Note: the PDK is modified. The flow below ran on IHP SG13G2 with a modified .lib file, in which the cells' delays, pin capacitances and power were randomly rescaled. The results are therefore not those of the original IHP SG13G2. The other PDK files (.lef, .gds, wire RC) are unchanged.

===== src/rtl/pf_ddr_phy_pkg.sv =====
// Shared encodings for the DDR4 PHY delay-line sequencer: command ops, status codes,
// FSM state constants and the saturating tap-step helper.
package pf_ddr_phy_pkg;

    localparam logic [1:0] OP_LOAD = 2'b00;
    localparam logic [1:0] OP_INC  = 2'b01;
    localparam logic [1:0] OP_DEC  = 2'b10;
    localparam logic [1:0] OP_RSVD = 2'b11;

    localparam logic [1:0] STS_OK  = 2'b00;
    localparam logic [1:0] STS_OOR = 2'b01;
    localparam logic [1:0] STS_REJ = 2'b10;

    typedef logic [2:0] fsm_state_t;
    localparam fsm_state_t S_IDLE  = 3'd0;
    localparam fsm_state_t S_SETUP = 3'd1;
    localparam fsm_state_t S_PULSE = 3'd2;
    localparam fsm_state_t S_GAP   = 3'd3;
    localparam fsm_state_t S_FIN   = 3'd4;

    function automatic logic [7:0] sat_step(input logic [7:0] v, input logic up);
        if (up) return (v == 8'hFF) ? v : v + 8'd1;
        else    return (v == 8'h00) ? v : v - 8'd1;
    endfunction

endpackage


===== src/rtl/pf_iod_dly_line_ctrl_if.sv =====
// Command/status and IOD delay-line bundle for pf_iod_dly_line_ctrl.
// tap_cnt exists only when PF_DLY_CTRL_TAP_CNT_EN is defined.
interface pf_iod_dly_line_ctrl_if #(
    parameter int NUM_LANES = 4,
    parameter int LANE_W    = 2
);
    // Handshake: a command transfers on a rising edge where cmd_valid && cmd_ready;
    // the requester holds cmd_valid and all cmd_* fields stable until that edge.
    logic                 cmd_valid;
    logic                 cmd_ready;
    logic [1:0]           cmd_op;
    logic [LANE_W-1:0]    cmd_lane;
    logic [7:0]           cmd_taps;
    logic                 done;
    logic [1:0]           status;
    logic                 busy;
    logic [NUM_LANES-1:0] delay_line_move;
    logic [NUM_LANES-1:0] delay_line_direction;
    logic [NUM_LANES-1:0] delay_line_load;
    logic [NUM_LANES-1:0] delay_line_out_of_range;
`ifdef PF_DLY_CTRL_TAP_CNT_EN
    logic [NUM_LANES*8-1:0] tap_cnt;
`endif

    modport master (
        output cmd_valid, cmd_op, cmd_lane, cmd_taps, delay_line_out_of_range,
        input  cmd_ready, done, status, busy,
        input  delay_line_move, delay_line_direction, delay_line_load
`ifdef PF_DLY_CTRL_TAP_CNT_EN
        , input tap_cnt
`endif
    );

    modport slave (
        input  cmd_valid, cmd_op, cmd_lane, cmd_taps, delay_line_out_of_range,
        output cmd_ready, done, status, busy,
        output delay_line_move, delay_line_direction, delay_line_load
`ifdef PF_DLY_CTRL_TAP_CNT_EN
        , output tap_cnt
`endif
    );

endinterface


===== src/rtl/pf_dly_pulse_gen.sv =====
// One-hot lane decode and the post-pulse gap timer for the delay-line sequencer.
module pf_dly_pulse_gen #(
    parameter int NUM_LANES = 4,
    parameter int LANE_W    = 2,
    parameter int MOVE_GAP  = 3
) (
    input  logic                 clk,
    input  logic                 rst_n,
    input  logic [LANE_W-1:0]    lane,
    input  logic                 in_pulse,
    input  logic                 in_gap,
    output logic [NUM_LANES-1:0] lane_oh,
    output logic                 gap_last
);

    logic [3:0] gap_q;

    // Lanes at or beyond NUM_LANES decode to all-zero.
    always_comb begin
        lane_oh = '0;
        for (int i = 0; i < NUM_LANES; i++) lane_oh[i] = (int'(lane) == i);
    end

    always_ff @(posedge clk or negedge rst_n) begin
        if (!rst_n)                      gap_q <= '0;
        else if (in_pulse)               gap_q <= 4'(MOVE_GAP - 1);
        else if (in_gap && gap_q != '0)  gap_q <= gap_q - 4'd1;
    end

    assign gap_last = in_gap && (gap_q == '0);

endmodule


===== src/rtl/pf_iod_dly_line_ctrl.sv =====
// Delay-line command sequencer for NUM_LANES DDR4 CA/CS IOD lanes.
// Define PF_DLY_CTRL_TAP_CNT_EN to add per-lane saturating tap estimates on tap_cnt.
module pf_iod_dly_line_ctrl
    import pf_ddr_phy_pkg::*;
#(
    parameter int NUM_LANES = 4,
    parameter int LANE_W    = 2,
    parameter int MOVE_GAP  = 3,
    parameter int LOAD_VAL  = 1
) (
    input  logic                   fab_clk,
    input  logic                   arst_n,
    pf_iod_dly_line_ctrl_if.slave  bus,
    output fsm_state_t             dbg_state
);

    fsm_state_t           state_q, state_d;
    logic [1:0]           op_q;
    logic [LANE_W-1:0]    lane_q;
    logic [7:0]           cnt_q;
    logic                 reject_q, zero_q;
    logic [1:0]           status_q, status_d;
    logic [NUM_LANES-1:0] lane_oh;
    logic                 gap_last, accept, is_move, oor_hit;

    assign accept  = (state_q == S_IDLE) && bus.cmd_valid;
    assign is_move = (op_q == OP_INC) || (op_q == OP_DEC);
    assign oor_hit = |(bus.delay_line_out_of_range & lane_oh);

    pf_dly_pulse_gen #(
        .NUM_LANES (NUM_LANES),
        .LANE_W    (LANE_W),
        .MOVE_GAP  (MOVE_GAP)
    ) u_pulse_gen (
        .clk      (fab_clk),
        .rst_n    (arst_n),
        .lane     (lane_q),
        .in_pulse (state_q == S_PULSE),
        .in_gap   (state_q == S_GAP),
        .lane_oh  (lane_oh),
        .gap_last (gap_last)
    );

    always_comb begin
        state_d  = state_q;
        status_d = status_q;
        case (state_q)
            S_IDLE:  if (bus.cmd_valid) state_d = S_SETUP;
            S_SETUP: begin
                if (reject_q) begin
                    state_d  = S_FIN;
                    status_d = STS_REJ;
                end else if (zero_q) begin
                    state_d  = S_FIN;
                    status_d = STS_OK;
                end else begin
                    state_d  = S_PULSE;
                end
            end
            S_PULSE: state_d = S_GAP;
            S_GAP: begin
                // Loads never abort on out-of-range; moves drop their remaining taps.
                if (gap_last) begin
                    if (is_move && oor_hit) begin
                        state_d  = S_FIN;
                        status_d = STS_OOR;
                    end else if (cnt_q != 8'd0) begin
                        state_d  = S_PULSE;
                    end else begin
                        state_d  = S_FIN;
                        status_d = STS_OK;
                    end
                end
            end
            S_FIN:   state_d = S_IDLE;
            default: state_d = S_IDLE;
        endcase
    end

    always_ff @(posedge fab_clk or negedge arst_n) begin
        if (!arst_n) begin
            state_q  <= S_IDLE;
            status_q <= STS_OK;
            op_q     <= OP_LOAD;
            lane_q   <= '0;
            cnt_q    <= '0;
            reject_q <= 1'b0;
            zero_q   <= 1'b0;
        end else begin
            state_q  <= state_d;
            status_q <= status_d;
            if (accept) begin
                op_q     <= bus.cmd_op;
                lane_q   <= bus.cmd_lane;
                // A load is a single pulse, so it rides the same countdown as a 1-tap move.
                cnt_q    <= (bus.cmd_op == OP_LOAD) ? 8'd1 : bus.cmd_taps;
                reject_q <= (bus.cmd_op == OP_RSVD) || (int'(bus.cmd_lane) >= NUM_LANES);
                zero_q   <= (bus.cmd_op != OP_LOAD) && (bus.cmd_taps == 8'd0);
            end else if (state_q == S_PULSE) begin
                cnt_q <= cnt_q - 8'd1;
            end
        end
    end

    assign bus.cmd_ready = (state_q == S_IDLE);
    assign bus.busy      = (state_q != S_IDLE);
    assign bus.done      = (state_q == S_FIN);
    assign bus.status    = status_q;
    assign dbg_state     = state_q;

    assign bus.delay_line_move = ((state_q == S_PULSE) && is_move) ? lane_oh : '0;
    assign bus.delay_line_load = ((state_q == S_PULSE) && (op_q == OP_LOAD)) ? lane_oh : '0;
    assign bus.delay_line_direction =
        ((state_q == S_SETUP || state_q == S_PULSE || state_q == S_GAP) &&
         (op_q == OP_INC) && !reject_q) ? lane_oh : '0;

`ifdef PF_DLY_CTRL_TAP_CNT_EN
    logic [7:0] tap_q [NUM_LANES];

    always_ff @(posedge fab_clk or negedge arst_n) begin
        if (!arst_n) begin
            for (int i = 0; i < NUM_LANES; i++) tap_q[i] <= 8'(LOAD_VAL);
        end else if (state_q == S_PULSE) begin
            for (int i = 0; i < NUM_LANES; i++) begin
                if (lane_oh[i]) begin
                    if (op_q == OP_LOAD) tap_q[i] <= 8'(LOAD_VAL);
                    else if (is_move)    tap_q[i] <= sat_step(tap_q[i], op_q == OP_INC);
                end
            end
        end
    end

    for (genvar g = 0; g < NUM_LANES; g++) begin : g_tap
        assign bus.tap_cnt[g*8 +: 8] = tap_q[g];
    end
`endif

endmodule


===== src/flat_wrapper.sv =====
// flat-port wrapper written by rule: the top's interface ports become plain ports
module pf_iod_dly_line_ctrl_flat import pf_ddr_phy_pkg::*;
#(
    parameter int NUM_LANES = 4,
    parameter int LANE_W    = 2,
    parameter int MOVE_GAP  = 3,
    parameter int LOAD_VAL  = 1
)
  (fab_clk, arst_n, dbg_state, bus_cmd_valid, bus_cmd_op, bus_cmd_lane, bus_cmd_taps, bus_delay_line_out_of_range, bus_cmd_ready, bus_done, bus_status, bus_busy, bus_delay_line_move, bus_delay_line_direction, bus_delay_line_load);
  pf_iod_dly_line_ctrl_if #(.NUM_LANES(NUM_LANES), .LANE_W(LANE_W)) bus_i ();
  input  logic fab_clk;
  input  logic arst_n;
  output fsm_state_t dbg_state;
  input wire logic [$bits(bus_i.cmd_valid)-1:0] bus_cmd_valid;
  input wire logic [$bits(bus_i.cmd_op)-1:0] bus_cmd_op;
  input wire logic [$bits(bus_i.cmd_lane)-1:0] bus_cmd_lane;
  input wire logic [$bits(bus_i.cmd_taps)-1:0] bus_cmd_taps;
  input wire logic [$bits(bus_i.delay_line_out_of_range)-1:0] bus_delay_line_out_of_range;
  output wire logic [$bits(bus_i.cmd_ready)-1:0] bus_cmd_ready;
  output wire logic [$bits(bus_i.done)-1:0] bus_done;
  output wire logic [$bits(bus_i.status)-1:0] bus_status;
  output wire logic [$bits(bus_i.busy)-1:0] bus_busy;
  output wire logic [$bits(bus_i.delay_line_move)-1:0] bus_delay_line_move;
  output wire logic [$bits(bus_i.delay_line_direction)-1:0] bus_delay_line_direction;
  output wire logic [$bits(bus_i.delay_line_load)-1:0] bus_delay_line_load;
  assign bus_i.cmd_valid = bus_cmd_valid;
  assign bus_i.cmd_op = bus_cmd_op;
  assign bus_i.cmd_lane = bus_cmd_lane;
  assign bus_i.cmd_taps = bus_cmd_taps;
  assign bus_i.delay_line_out_of_range = bus_delay_line_out_of_range;
  assign bus_cmd_ready = bus_i.cmd_ready;
  assign bus_done = bus_i.done;
  assign bus_status = bus_i.status;
  assign bus_busy = bus_i.busy;
  assign bus_delay_line_move = bus_i.delay_line_move;
  assign bus_delay_line_direction = bus_i.delay_line_direction;
  assign bus_delay_line_load = bus_i.delay_line_load;
  pf_iod_dly_line_ctrl #(.NUM_LANES(NUM_LANES), .LANE_W(LANE_W), .MOVE_GAP(MOVE_GAP), .LOAD_VAL(LOAD_VAL)) u_core (.fab_clk(fab_clk), .arst_n(arst_n), .bus(bus_i), .dbg_state(dbg_state));
endmodule

===== config.mk =====
export PLATFORM = ihp-sg13g2
export DESIGN_NAME = pf_iod_dly_line_ctrl_flat
export DESIGN_NICKNAME = d
export VERILOG_FILES = /design/src/rtl/pf_ddr_phy_pkg.sv /design/src/rtl/pf_iod_dly_line_ctrl_if.sv /design/src/rtl/pf_dly_pulse_gen.sv /design/src/rtl/pf_iod_dly_line_ctrl.sv /design/src/flat_wrapper.sv
export SDC_FILE = /design/constraint.sdc
export NUM_CORES = 1
export LEC_CHECK = 0
export BUFFER_PORTS_ARGS = -buffer_cell sg13g2_buf_2
export CORE_ASPECT_RATIO = 1.2
export CORE_MARGIN = 22
export CORE_UTILIZATION = 54
export CTS_CLUSTER_SIZE = 6
export DETAILED_ROUTE_END_ITERATION = 8
export LIB_FILES = /design/modified/sg13g2_stdcell_typ_1p20V_25C.lib
export PLACE_DENSITY = 0.78
export SYNTH_ARGS = -nofsm -noshare
export SYNTH_HDL_FRONTEND = slang
export SYNTH_SLANG_ARGS = --single-unit

===== constraint.sdc =====
create_clock -name fab_clk -period 0.8 [get_ports fab_clk]
set_input_delay 0.2 -clock fab_clk [delete_from_list [all_inputs] [get_ports fab_clk]]
set_output_delay 0.2 -clock fab_clk [all_outputs]
set_load 0.01 [all_outputs]

===== ihp-sg13g2_excerpts/config.mk =====
# From ihp-sg13g2/config.mk (excerpt)
# The design's config.mk overrides what is set with ?=.
export DONT_USE_CELLS += \
sg13g2_lgcp_1 \
sg13g2_sighold \
sg13g2_slgcp_1 \
sg13g2_dfrbp_2
export IO_PLACER_V ?= Metal2
export IO_PLACER_H ?= Metal3
export CORE_MARGIN ?= 17.5
export PLACE_DENSITY ?= 0.65
export MIN_ROUTING_LAYER    ?= Metal2
export MAX_ROUTING_LAYER    ?= Metal5

===== ihp-sg13g2_excerpts/tech.lef =====
# From ihp-sg13g2/lef/sg13g2_tech.lef (excerpt)
LAYER Metal1
  TYPE ROUTING ;
  DIRECTION HORIZONTAL ;
  PITCH 0.42 ;
  WIDTH 0.16 ;
END Metal1
LAYER Metal2
  TYPE ROUTING ;
  DIRECTION VERTICAL ;
  PITCH 0.48 ;
  WIDTH 0.20 ;
END Metal2
LAYER Metal3
  TYPE ROUTING ;
  DIRECTION HORIZONTAL ;
  PITCH 0.42 ;
  WIDTH 0.20 ;
END Metal3
LAYER Metal4
  TYPE ROUTING ;
  DIRECTION VERTICAL ;
  PITCH 0.48 ;
  WIDTH 0.20 ;
END Metal4
LAYER Metal5
  TYPE ROUTING ;
  DIRECTION HORIZONTAL ;
  PITCH 0.42 ;
  WIDTH 0.20 ;
END Metal5
# From ihp-sg13g2/lef/sg13g2_stdcell.lef (excerpt)
SITE CoreSite
  CLASS CORE ;
  SIZE 0.48 BY 3.78 ;
END CoreSite

===== ihp-sg13g2_excerpts/setRC.tcl =====
# From ihp-sg13g2/setRC.tcl (excerpt)
# Resistance in kohm and capacitance in pF, per um of wire. Final timing uses extracted values instead.
set_layer_rc -layer Metal2 -resistance 2.53519E-03 -capacitance 1.69121E-04
set_layer_rc -layer Metal3 -resistance 1.54329E-03 -capacitance 1.82832E-04
set_layer_rc -layer Metal4 -resistance 6.31424E-04 -capacitance 1.66454E-04
set_layer_rc -layer Metal5 -resistance 6.84051E-04 -capacitance 8.57431E-05
set_wire_rc -signal -resistance 2.07259E-03 -capacitance 1.73072E-04
set_wire_rc -clock -resistance 2.48603E-03 -capacitance 1.44812E-04

===== ihp-sg13g2_excerpts/modified/cells.lib =====
/* modified .lib (not the original values) */
/* Excerpt of the modified library that the flow read. Cells: for some kinds of gate, the type with
   the most total area after synthesis of the first run. It also covers part of the worst setup path
   after layout of the first run. Some of that path's arcs have their delay table, with only the
   index points near the path's slews and loads. Where several tables fit an arc's edges, the
   slowest sets its delay; tables that set no delay on this path are left out. The other tables are
   samples, cut to their first index points. Other cells, attributes and tables are omitted. */
/* /design/modified/sg13g2_stdcell_typ_1p20V_25C.lib (modified) */
library (sg13g2_stdcell_typ_1p20V_25C) {
  delay_model : table_lookup;
  capacitive_load_unit (1,pf);
  leakage_power_unit : "1pW";
  time_unit : "1ns";
  voltage_unit : "1V";
  input_threshold_pct_fall : 50;
  input_threshold_pct_rise : 50;
  nom_voltage : 1.2;
  output_threshold_pct_fall : 50;
  output_threshold_pct_rise : 50;
  slew_lower_threshold_pct_fall : 20;
  slew_lower_threshold_pct_rise : 20;
  slew_upper_threshold_pct_fall : 80;
  slew_upper_threshold_pct_rise : 80;
  power_lut_template (POWER_7x7ds1) {
    variable_1 : input_transition_time;
    variable_2 : total_output_net_capacitance;
  }
  lu_table_template (TIMING_DELAY_7x7ds1) {
    variable_1 : input_net_transition;
    variable_2 : total_output_net_capacitance;
  }
  power_lut_template (passive_POWER_7x1ds1) {
    variable_1 : input_transition_time;
  }
  cell (sg13g2_a21oi_1) {
    area : 9.072;
    cell_leakage_power : 124.78;
    pin (Y) {
      direction : "output";
      function : "!((A1*A2)+B1)";
      timing () {
        related_pin : "A1";
        timing_sense : negative_unate;
        timing_type : combinational;
        cell_rise (TIMING_DELAY_7x7ds1) {
          index_1 ("0.0186, 0.0966");
          index_2 ("0.001, 0.0234, 0.039");
          values ( \
            "0.0417501, 0.159046, 0.239175", \
            "0.0646565, 0.187934, 0.268441" \
          );
        }
      }
      internal_power () {
        related_pin : "B1";
        rise_power (POWER_7x7ds1) {
          index_1 ("0.0186, 0.0966");
          index_2 ("0.001, 0.0234");
          values ( \
            "0.00310874, 0.003729", \
            "0.00302634, 0.00338401" \
          );
        }
      }
    }
    pin (A1) {
      direction : "input";
      capacitance : 0.00198919;
    }
    pin (A2) {
      direction : "input";
      capacitance : 0.00201266;
    }
    pin (B1) {
      direction : "input";
      capacitance : 0.00189967;
    }
  }
  cell (sg13g2_and3_1) {
    area : 12.7008;
    cell_leakage_power : 167.195;
    pin (X) {
      direction : "output";
      function : "(A*B*C)";
      timing () {
        related_pin : "A";
        timing_sense : positive_unate;
        timing_type : combinational;
        cell_rise (TIMING_DELAY_7x7ds1) {
          index_1 ("0.0186, 0.0966, 0.174");
          index_2 ("0.001, 0.0234, 0.039");
          values ( \
            "0.0638293, 0.117511, 0.148724", \
            "0.086407, 0.140451, 0.171869", \
            "0.102843, 0.157976, 0.18941" \
          );
        }
      }
    }
    pin (A) {
      direction : "input";
      capacitance : 0.00200322;
    }
    pin (B) {
      direction : "input";
      capacitance : 0.00198638;
    }
    pin (C) {
      direction : "input";
      capacitance : 0.00199276;
    }
  }
  cell (sg13g2_buf_1) {
    area : 7.2576;
    pin (X) {
      direction : "output";
      function : "A";
      timing () {
        related_pin : "A";
        timing_sense : positive_unate;
        timing_type : combinational;
        cell_rise (TIMING_DELAY_7x7ds1) {
          index_1 ("0.0186, 0.0966");
          index_2 ("0.001, 0.0234");
          values ( \
            "0.0437368, 0.101477", \
            "0.0730174, 0.131321" \
          );
        }
      }
    }
    pin (A) {
      direction : "input";
      capacitance : 0.00165227;
    }
  }
  cell (sg13g2_buf_8) {
    area : 23.5872;
    cell_leakage_power : 1004.4;
    pin (X) {
      direction : "output";
      function : "A";
    }
    pin (A) {
      direction : "input";
      capacitance : 0.00625302;
    }
  }
  cell (sg13g2_dfrbpq_1) {
    area : 48.9888;
    cell_leakage_power : 719.828;
    pin (Q) {
      direction : "output";
      function : "IQ";
    }
    pin (CLK) {
      direction : "input";
      capacitance : 0.00232653;
      internal_power () {
        rise_power (passive_POWER_7x1ds1) {
          index_1 ("0.0186, 0.0966");
          values ( \
            "0.0135876, 0.0131124" \
          );
        }
      }
    }
    pin (D) {
      direction : "input";
      capacitance : 0.00119248;
    }
    pin (RESET_B) {
      direction : "input";
      capacitance : 0.00427279;
    }
    ff (IQ,IQN) {
      clear : "RESET_B'";
      clocked_on : "CLK";
      next_state : "D";
    }
  }
  cell (sg13g2_dfrbpq_2) {
    area : 50.8032;
    pin (Q) {
      direction : "output";
      function : "IQ";
      timing () {
        related_pin : "CLK";
        timing_sense : non_unate;
        timing_type : rising_edge;
        cell_rise (TIMING_DELAY_7x7ds1) {
          index_1 ("0.0186, 0.0966");
          index_2 ("0.001, 0.0468");
          values ( \
            "0.103837, 0.148332", \
            "0.127117, 0.171607" \
          );
        }
      }
    }
    pin (CLK) {
      direction : "input";
      capacitance : 0.00233441;
    }
    pin (D) {
      direction : "input";
      capacitance : 0.00119556;
    }
    pin (RESET_B) {
      direction : "input";
      capacitance : 0.0043098;
    }
    ff (IQ,IQN) {
      clear : "RESET_B'";
      clocked_on : "CLK";
      next_state : "D";
    }
  }
  cell (sg13g2_inv_1) {
    area : 5.4432;
    cell_leakage_power : 68.0435;
    pin (Y) {
      direction : "output";
      function : "!(A)";
      timing () {
        related_pin : "A";
        timing_sense : negative_unate;
        timing_type : combinational;
        cell_rise (TIMING_DELAY_7x7ds1) {
          index_1 ("0.0186, 0.0966");
          index_2 ("0.001, 0.0234, 0.039");
          values ( \
            "0.0201534, 0.083199, 0.125574", \
            "0.0390367, 0.124831, 0.168895" \
          );
        }
      }
    }
    pin (A) {
      direction : "input";
      capacitance : 0.00272408;
    }
  }
  cell (sg13g2_mux2_2) {
    area : 19.9584;
    cell_leakage_power : 457.752;
    pin (X) {
      direction : "output";
      function : "(!S*A0)+(S*A1)";
      timing () {
        related_pin : "A0";
        timing_sense : positive_unate;
        timing_type : combinational;
        cell_rise (TIMING_DELAY_7x7ds1) {
          index_1 ("0.0186, 0.0966");
          index_2 ("0.001, 0.0468, 0.078");
          values ( \
            "0.0504064, 0.0939467, 0.118705", \
            "0.0715058, 0.115297, 0.140015" \
          );
        }
      }
    }
    pin (A0) {
      direction : "input";
      capacitance : 0.00230083;
    }
    pin (A1) {
      direction : "input";
      capacitance : 0.00238647;
    }
    pin (S) {
      direction : "input";
      capacitance : 0.00418501;
    }
  }
  cell (sg13g2_nand2_1) {
    area : 7.2576;
    cell_leakage_power : 90.9951;
    pin (Y) {
      direction : "output";
      function : "!(A*B)";
    }
    pin (A) {
      direction : "input";
      capacitance : 0.00277049;
    }
    pin (B) {
      direction : "input";
      capacitance : 0.002859;
    }
  }
  cell (sg13g2_nand2_2) {
    area : 10.8864;
    pin (Y) {
      direction : "output";
      function : "!(A*B)";
      timing () {
        related_pin : "A";
        timing_sense : negative_unate;
        timing_type : combinational;
        cell_fall (TIMING_DELAY_7x7ds1) {
          index_1 ("0.0186, 0.0966");
          index_2 ("0.001, 0.0468");
          values ( \
            "0.0147123, 0.0680981", \
            "0.025792, 0.0900391" \
          );
        }
      }
    }
    pin (A) {
      direction : "input";
      capacitance : 0.00536796;
    }
    pin (B) {
      direction : "input";
      capacitance : 0.0054846;
    }
  }
  cell (sg13g2_nor2_2) {
    area : 10.8864;
    pin (Y) {
      direction : "output";
      function : "!(A+B)";
      timing () {
        related_pin : "B";
        timing_sense : negative_unate;
        timing_type : combinational;
        cell_rise (TIMING_DELAY_7x7ds1) {
          index_1 ("0.0186, 0.0966");
          index_2 ("0.001, 0.0234, 0.039");
          values ( \
            "0.0267124, 0.0854128, 0.124678", \
            "0.044363, 0.114588, 0.154735" \
          );
        }
      }
    }
    pin (A) {
      direction : "input";
      capacitance : 0.00580332;
    }
    pin (B) {
      direction : "input";
      capacitance : 0.00560432;
    }
  }
  cell (sg13g2_nor4_1) {
    area : 10.8864;
    cell_leakage_power : 176.578;
    pin (Y) {
      direction : "output";
      function : "!(A+B+C+D)";
      internal_power () {
        related_pin : "D";
        rise_power (POWER_7x7ds1) {
          index_1 ("0.0186, 0.0966");
          index_2 ("0.001, 0.0234, 0.039");
          values ( \
            "0.00495521, 0.0053772, 0.0053611", \
            "0.00472283, 0.00505924, 0.0051014" \
          );
        }
      }
    }
    pin (A) {
      direction : "input";
      capacitance : 0.00298675;
    }
    pin (B) {
      direction : "input";
      capacitance : 0.003003;
    }
    pin (C) {
      direction : "input";
      capacitance : 0.00297233;
    }
    pin (D) {
      direction : "input";
      capacitance : 0.00283259;
    }
  }
  cell (sg13g2_o21ai_1) {
    area : 9.072;
    cell_leakage_power : 227.952;
    pin (Y) {
      direction : "output";
      function : "!((A1+A2)*B1)";
      timing () {
        related_pin : "A1";
        timing_sense : negative_unate;
        timing_type : combinational;
        cell_rise (TIMING_DELAY_7x7ds1) {
          index_1 ("0.0186, 0.0966, 0.174");
          index_2 ("0.001, 0.0234, 0.039");
          values ( \
            "0.0447838, 0.14983, 0.221759", \
            "0.0638834, 0.171541, 0.24366", \
            "0.0763023, 0.190123, 0.262505" \
          );
        }
      }
    }
    pin (A1) {
      direction : "input";
      capacitance : 0.0023938;
    }
    pin (A2) {
      direction : "input";
      capacitance : 0.00237183;
    }
    pin (B1) {
      direction : "input";
      capacitance : 0.00227884;
    }
  }
  cell (sg13g2_or2_1) {
    area : 9.072;
    cell_leakage_power : 135.576;
    pin (X) {
      direction : "output";
      function : "(A+B)";
      timing () {
        related_pin : "A";
        timing_sense : positive_unate;
        timing_type : combinational;
        cell_rise (TIMING_DELAY_7x7ds1) {
          index_1 ("0.0186, 0.0966, 0.174");
          index_2 ("0.001, 0.0234, 0.039");
          values ( \
            "0.0552394, 0.119894, 0.162459", \
            "0.0916598, 0.156827, 0.199444", \
            "0.115147, 0.181167, 0.223743" \
          );
        }
      }
    }
    pin (A) {
      direction : "input";
      capacitance : 0.00190094;
    }
    pin (B) {
      direction : "input";
      capacitance : 0.00176878;
    }
  }
  cell (sg13g2_xnor2_1) {
    area : 14.5152;
    cell_leakage_power : 297.994;
    pin (Y) {
      direction : "output";
      function : "!(A^B)";
    }
    pin (A) {
      direction : "input";
      capacitance : 0.00550935;
    }
    pin (B) {
      direction : "input";
      capacitance : 0.00498654;
    }
  }
  cell (sg13g2_xor2_1) {
    area : 14.5152;
    pin (X) {
      direction : "output";
      function : "(A^B)";
      timing () {
        related_pin : "B";
        timing_sense : positive_unate;
        timing_type : combinational;
        when : "!A";
        cell_rise (TIMING_DELAY_7x7ds1) {
          index_1 ("0.0186, 0.0966");
          index_2 ("0.001, 0.0234");
          values ( \
            "0.0524012, 0.142343", \
            "0.0743232, 0.165785" \
          );
        }
      }
    }
    pin (A) {
      direction : "input";
      capacitance : 0.00563036;
    }
    pin (B) {
      direction : "input";
      capacitance : 0.0050329;
    }
  }
}

Results with the modified .lib:
### The excerpt's cells in the synthesized netlist of the first run

Instances and area:

| cell | number | area (µm²) |
|---|---|---|
| dfrbpq_1 | 23 | 1126.7 |
| nor4_1 | 12 | 130.6 |
| a21oi_1 | 11 | 99.8 |
| o21ai_1 | 9 | 81.6 |
| nand2_1 | 11 | 79.8 |
| buf_8 | 3 | 70.8 |
| mux2_2 | 3 | 59.9 |
| inv_1 | 10 | 54.4 |
| or2_1 | 4 | 36.3 |
| xnor2_1 | 2 | 29.0 |
| nor2_2 | 2 | 21.8 |
| xor2_1 | 1 | 14.5 |
| and3_1 | 1 | 12.7 |
| nand2_2 | 1 | 10.9 |
| types not in the excerpt (19) | 65 | 712.9 |
| total | 158 | 2541.8 |

### Cell delays on the worst setup path of the routed design of the first run

Loads are pin plus wire capacitance. Wire resistance can move a delay away from a plain table lookup.

| start of the path | value |
|---|---|
| path type | reg2out |
| launch clock arrival | 0.1606 ns |

Arc by arc:

| cell | timing arc | edge in and out | wire delay to the input (ns) | input slew (ns) | fanout | load (pF) | cell delay (ns) |
|---|---|---|---|---|---|---|---|
| dfrbpq_2 | CLK -> Q | rise -> rise | 0.0000 | 0.0343 | 3 | 0.0175 | 0.1245 |
| buf_8 | A -> X | rise -> rise | 0.0003 | 0.0299 | 5 | 0.0196 | 0.0604 |
| xor2_1 | B -> X | rise -> rise | 0.0000 | 0.0206 | 2 | 0.0090 | 0.0848 |
| buf_1 | A -> X | rise -> rise | 0.0001 | 0.0685 | 1 | 0.0071 | 0.0783 |
| nand2_2 | A -> Y | rise -> fall | 0.0001 | 0.0346 | 4 | 0.0265 | 0.0478 |
| nor2_2 | B -> Y | fall -> rise | 0.0003 | 0.0483 | 1 | 0.0034 | 0.0401 |
| buf_2 | A -> X | rise -> rise | 0.0000 | 0.0324 | 1 | 0.0162 | 0.0756 |

| at the end point | value |
|---|---|
| arrival time | 0.6732 ns |
| data required time | 0.6000 ns |
| setup slack | -0.0732 ns |

Results with the modified .lib:
==> results of run 1 <==
[critical path, stage by stage (launching register included)]
cell and delay [ns]:
dfrbpq_2 0.12, buf_8 0.06, xor2_1 0.08, buf_1 0.08, nand2_2 0.05, nor2_2 0.04, buf_2 0.08
[per-layer routing]
metal / up-vias / global-route usage / wire, um
Metal1: 722 / - / -
Metal2: 663 / 0.195 / 3480
Metal3: 54 / 0.0942 / 2380
Metal4: 0 / 0.00543 / 328
Metal5: - / 0 / 0
[sequential cells by signal, summed over array words and instances (netlist names)]
name	cells
u_core.lane_q	2
u_core.op_q	2
u_core.dbg_state	3
u_core.reject_q	1
u_core.u_pulse_gen.gap_q	4
u_core.bus.status	2
u_core.cnt_q	8
u_core.zero_q	1
[layout make-up]
cell class | count | area (sq um) | area share
multi-input combinational | 115 | 1290 | 0.392
sequential | 23 | 1140 | 0.347
timing repair buffer | 76 | 709 | 0.216
clock buffer | 5 | 72.6 | 0.0221
inverter | 11 | 68.9 | 0.0210
clock inverter | 1 | 5.44 | 0.00166
[cell families (layout without fill, tap and decap cells)]
group	count (synthesis)	in the layout	synth area share
AND/OR/NAND/NOR	79	79	0.289
AO/OA/AOI/OAI	26	26	0.0992
flip-flops	23	23	0.443
buffers and inverters	20	93	0.0914
multiplexers	7	7	0.0600
XOR/XNOR	3	3	0.0171
[placed cells by master, fill, tap and decap left out, types with 2 or more instances in the layout]
cell type   n
buf_4       5
nand2_2     3
a21oi_1    10
buf_2      42
o21ai_1     9
nand2b_1    5
nor3_1      7
a22oi_1     4
nand2_1     9
nor4_1      7
nand3b_1    4
xnor2_1     2
dfrbpq_2    6
mux2_2      3
buf_8       5
nor3_2      2
inv_2       2
nor2_1     11
inv_1       9
nand3_1     6
buf_1      29
mux2_1      3
dfrbpq_1   17
or2_1       4
nand4_1     3
nor4_2      6
nor2_2      7
[what timing repair did]
action | in CTS | in global routing
gates resized for setup | 28 | 9
setup buffers | 22 | 5
endpoints found under the hold margin | 0 | 0
setup endpoints to repair | 12 | 23
pin swaps | 13 | 9
[stage by stage]
stage                      util  TNS, ns  instance area, sq um  worst slack [ns]  hold slack (ns)
after floorplan               -        0                  2540            0.0400            0.167
after global placement    0.630        0                  2820            0.0783            0.178
after detailed placement  0.630        0                  2820            0.0425            0.180
after CTS                 0.717   -0.137                  3210           -0.0243            0.153
after global routing      0.732    -1.36                  3280            -0.138            0.156
final                     0.732   -0.596                  3280           -0.0732            0.155
[worst paths after layout]
path | end | startpoint | slack (ns)
max | bus_delay_line_move[0] | u_core.op_q[0]$_DFFE_PN0P_ | -0.07
min | u_core.cnt_q[7]$_DFFE_PN0P_ | bus_cmd_taps[7] | 0.16
max reg2reg | u_core.dbg_state[1]$_DFFE_PN0P_ | u_core.op_q[0]$_DFFE_PN0P_ | -0.05
min reg2reg | u_core.bus.status[1]$_DFFE_PN0P_ | u_core.bus.status[1]$_DFFE_PN0P_ | 0.19
max in group asynchronous | u_core.lane_q[1]$_DFFE_PN0P_ | arst_n | 0.43
min in group asynchronous | u_core.cnt_q[6]$_DFFE_PN0P_ | arst_n | 0.20
[power by group through the flow]
stage / Combinational, mW / Clock [mW] / Sequential [mW]
after floorplan: 1.66 / 0 / 3.03
after global placement: 1.96 / 0 / 3.13
after CTS: 2.71 / 0.518 / 3.13
after global routing: 3.24 / 0.569 / 3.20
final: 2.98 / 0.521 / 3.16
after detailed placement: 2.02 / 0 / 3.15
==> flow_summary.ini, run 1 <==
[power]
vdd_drop_max_mv = 13.8
switchingPower_mw = 1.88
seqPwrFrac = 0.474
clkPwrFrac = 0.078
cellPowerDensity_nw_per_um2 = 2030
p_comb_frac = 0.448
p_sw_frac = 0.282
p_leak_nw = 166
internal_power_mw = 4.79
p_total_mw = 6.66

[sta]
period_share = 1.09
report.final.slew_viol_count = 0
setup_ws_ns = -0.0732
fin_crit_ns = 0.873
slew_headroom = 0.921
fin_worst_skew_ns = 0.00380
rsz0062_at_grt = yes
drv_fanout = 0
hold_violations = 0
max_freq_mhz = 1150
finalSetupViolCount = 14
worst_pin_slew_ns = 0.199

[floorplanning]
core_area_sq_um = 4480
die_area_sq_um = 12700
start_util = 0.567
die_x_um = 107
rows = 19
n_tap_cell = 0
die_h_um = 119
io_pins = 39

[routing]
viasPerCell = 6.23
firstDrtPassIters = 4
drc = 0
vias = 1439
initialDrtViolationCount = 94
wl_um = 6180
avgRoutedWirePerCell_um = 26.7
antenna_left = 0

[placement]
dp_hpwl_um = 4300
dp_cells = 201
globalplace.congestion = 0.500
io_buffers = 38

[clocking]
h-tree-depth = 2
path_clk_slew_ns = 0.04
insertion_delay_ns = 0.16
cts_root_buf = buf_4
clock-sinks = 23
cts_tree = built
postCtsHoldBufs = 0
clockBufferDepth = 2
cts_made_buffers = 5

[synth]
syn_inst = 158
synth_area_sq_um = 2540
synth_nets = 177
ys_seq_area_frac = 0.443
avgSynthCellArea_sq_um = 16.1
synth_warnings = 1
ys.flop_type = dfrbpq_1
synthTopCellsByCount = dfrbpq_1 (23), nor2_1 (16), nor4_1 (12)
synth-seq-cells = 23
synth_top_area_frac = 0.443
synth_most_common_cell = dfrbpq_1
synth_area_leader_cell = dfrbpq_1
yosys.cell_types.count = 33
synth_area_leaders = dfrbpq_1 (44%), nor4_1 (5.1%), nor2_1 (4.6%), a21oi_1 (3.9%), nor3_1 (3.2%)

[setup_path]
crit_type = reg2out
cp_max_fo = 5
rr_worst_depth = 9
critPathArrivalTime_ns = 0.67
critPathLaunchType = register
cp_data_required_time_ns = 0.60
end_kind = output pin

[grt]
grt_max_degree = 9
grt_pass1_vias = 1480
grt_usage = 0.0704
grt_antenna_before_repair = 0
grt_pass1_wl_um = 9530
overflow = 0

[cells_and_area]
area_delta_synth_final_pct = 29.1
instances_no_fill = 231
insertedDiodeCount = 0
drive_gt1_frac = 0.364
layout.nets = 251
n_fill_cell = 207

[hold_path]
hold_depth = 3
hold_path.class = in2reg

[run]
max_cap_violations = 0

[outcome]
status = finished, violations left
violations = negative setup slack
(Power assumes the default switching activity.)
==> inputs of run 2 (changes only) <==
CORE_MARGIN = default   (was 22)
CTS_BUF_LIST = sg13g2_buf_16   (was default)
Results with the modified .lib:
==> flow_summary.ini, run 2 (synthesis results as in run 1) <==
[routing]
avgRoutedWirePerCell_um = 25.5
initialDrtViolationCount = 78
firstDrtPassIters = 4
antenna_left = 0
drc = 0
wl_um = 5510
viasPerCell = 6.38
vias = 1378

[placement]
dp_cells = 200
io_buffers = 38
dpl_worst_slack_ns = 0.0500
dpl_cell_area_sq_um = 2820
globalplace.congestion = 0.475
dp_hpwl_um = 4180

[setup_path]
slowest_stage = dfrbpq_2
cp_data_required_time_ns = 0.60
crit_chain = inv_2 > nor4_2 > o21ai_1 > nor2_1 > buf_2
max_stage_delay_ns = 0.12
crit_type = reg2out
cp_max_fo = 4
path_buf_inv = 2
critPathLaunchType = register
critPathArrivalTime_ns = 0.61
crit_family = simple AND/OR/NAND/NOR gates
end_kind = output pin

[floorplanning]
die_area_sq_um = 10800
die_x_um = 97.6
start_util = 0.572
die_h_um = 110
core_area_sq_um = 4450
rows = 19
io_pins = 39
n_tap_cell = 0

[grt]
grt_antenna_before_repair = 0
grt_pass1_wl_um = 8470
overflow = 0
grt_pass1_vias = 1308
grt_max_degree = 9
grt_usage = 0.0727

[cells_and_area]
drive_gt1_frac = 0.343
insertedDiodeCount = 0
layout_common_cells = buf_2 (41), buf_1 (18), dfrbpq_1 (17)
top_register = u_core.cnt_q
area_delta_synth_final_pct = 27.3
largest_register_ffs = 8
layout_commonest_cell = buf_2
fin_area_sq_um = 3240
n_fill_cell = 202
layout.nets = 236
instances_no_fill = 216

[sta]
finalSetupViolCount = 2
fin_crit_ns = 0.808
max_freq_mhz = 1240
slew_headroom = 0.922
hold_violations = 0
rsz0062_at_grt = yes
worst_pin_slew_ns = 0.197
setup_ws_ns = -0.00757
drv_fanout = 0
report.final.slew_viol_count = 0
period_share = 1.01
fin_worst_skew_ns = 0.00253

[outcome]
violations = negative setup slack
status = finished, violations left

[clocking]
cts_root_buf = buf_16
clock-sinks = 23
cts_made_buffers = 5
postCtsHoldBufs = 0
insertion_delay_ns = 0.11
clockBufferDepth = 2
h-tree-depth = 2
path_clk_slew_ns = 0.02
cts_tree = built

[hold_path]
hold_path.class = reg2reg

[power]
p_total_mw = 7.08
vdd_drop_max_mv = 18.3
p_leak_nw = 171
cellPowerDensity_nw_per_um2 = 2190

[run]
max_cap_violations = 0
-- run 2: final timing paths --
path / endpoint / startpoint / cells after the start / slack (ns)
worst max-delay path: bus_delay_line_direction[2] / u_core.op_q[0]$_DFFE_PN0P_ / 5 / -0.008
worst max register to register: u_core.dbg_state[1]$_DFFE_PN0P_ / u_core.cnt_q[2]$_DFFE_PN0P_ / 4 / 0.08
worst min register to register: u_core.cnt_q[6]$_DFFE_PN0P_ / u_core.cnt_q[6]$_DFFE_PN0P_ / 1 / 0.19
worst min-delay path: u_core.cnt_q[6]$_DFFE_PN0P_ / u_core.cnt_q[6]$_DFFE_PN0P_ / 1 / 0.19
min in group asynchronous: u_core.u_pulse_gen.gap_q[0]$_DFFE_PN0P_ / arst_n / 1 / 0.26
max in group asynchronous: u_core.dbg_state[0]$_DFFE_PN0P_ / arst_n / 2 / 0.33
-- run 2: area by class of cell --
cell class / instances / area [sq um] / area share
Inverter: 11 / 68.9 / 0.0213
Timing Repair Buffer: 61 / 541 / 0.167
Clock buffer: 5 / 227 / 0.0701
Clock inverter: 1 / 5.44 / 0.00168
Multi-Input combinational cell: 115 / 1260 / 0.388
Sequential cell: 23 / 1140 / 0.352
-- run 2: stage by stage --
| step | util | hold WS [ns] | setup TNS (ns) |
|---|---|---|---|
| 6_report | 0.727 | 0.186 | -0.0115 |
| 5_1_grt | 0.727 | 0.196 | -0.290 |
| 4_1_cts | 0.706 | 0.188 | -0.00553 |
| 3_5_place_dp | 0.634 | 0.182 | 0 |
| 3_3_place_gp | 0.634 | 0.180 | 0 |
| 2_1_floorplan | - | 0.167 | 0 |
-- run 2: what timing repair did --
action | in CTS | in global routing
resized for setup | 12 | 12
pin swaps | 3 | 10
setup buffers | 3 | 7
hold endpoints to repair | 0 | 0
setup endpoints to repair | 12 | 13
-- run 2: metal layers --
metal   routed length (um)  global-route usage  vias up
Metal1                   -                   -      692
Metal2                3200               0.205      628
Metal4                 285            0.000902        0
Metal5                   0                   0        -
Metal3                2030              0.0975       58
-- run 2: report_power, final --
| group | internal [mW] | switching, mW | total [mW] |
|---|---|---|---|
| Combinational | 1.31 | 1.15 | 2.45 |
| Sequential | 2.83 | 0.342 | 3.18 |
| Clock | 1.17 | 0.285 | 1.45 |
| Total | 5.31 | 1.77 | 7.08 |
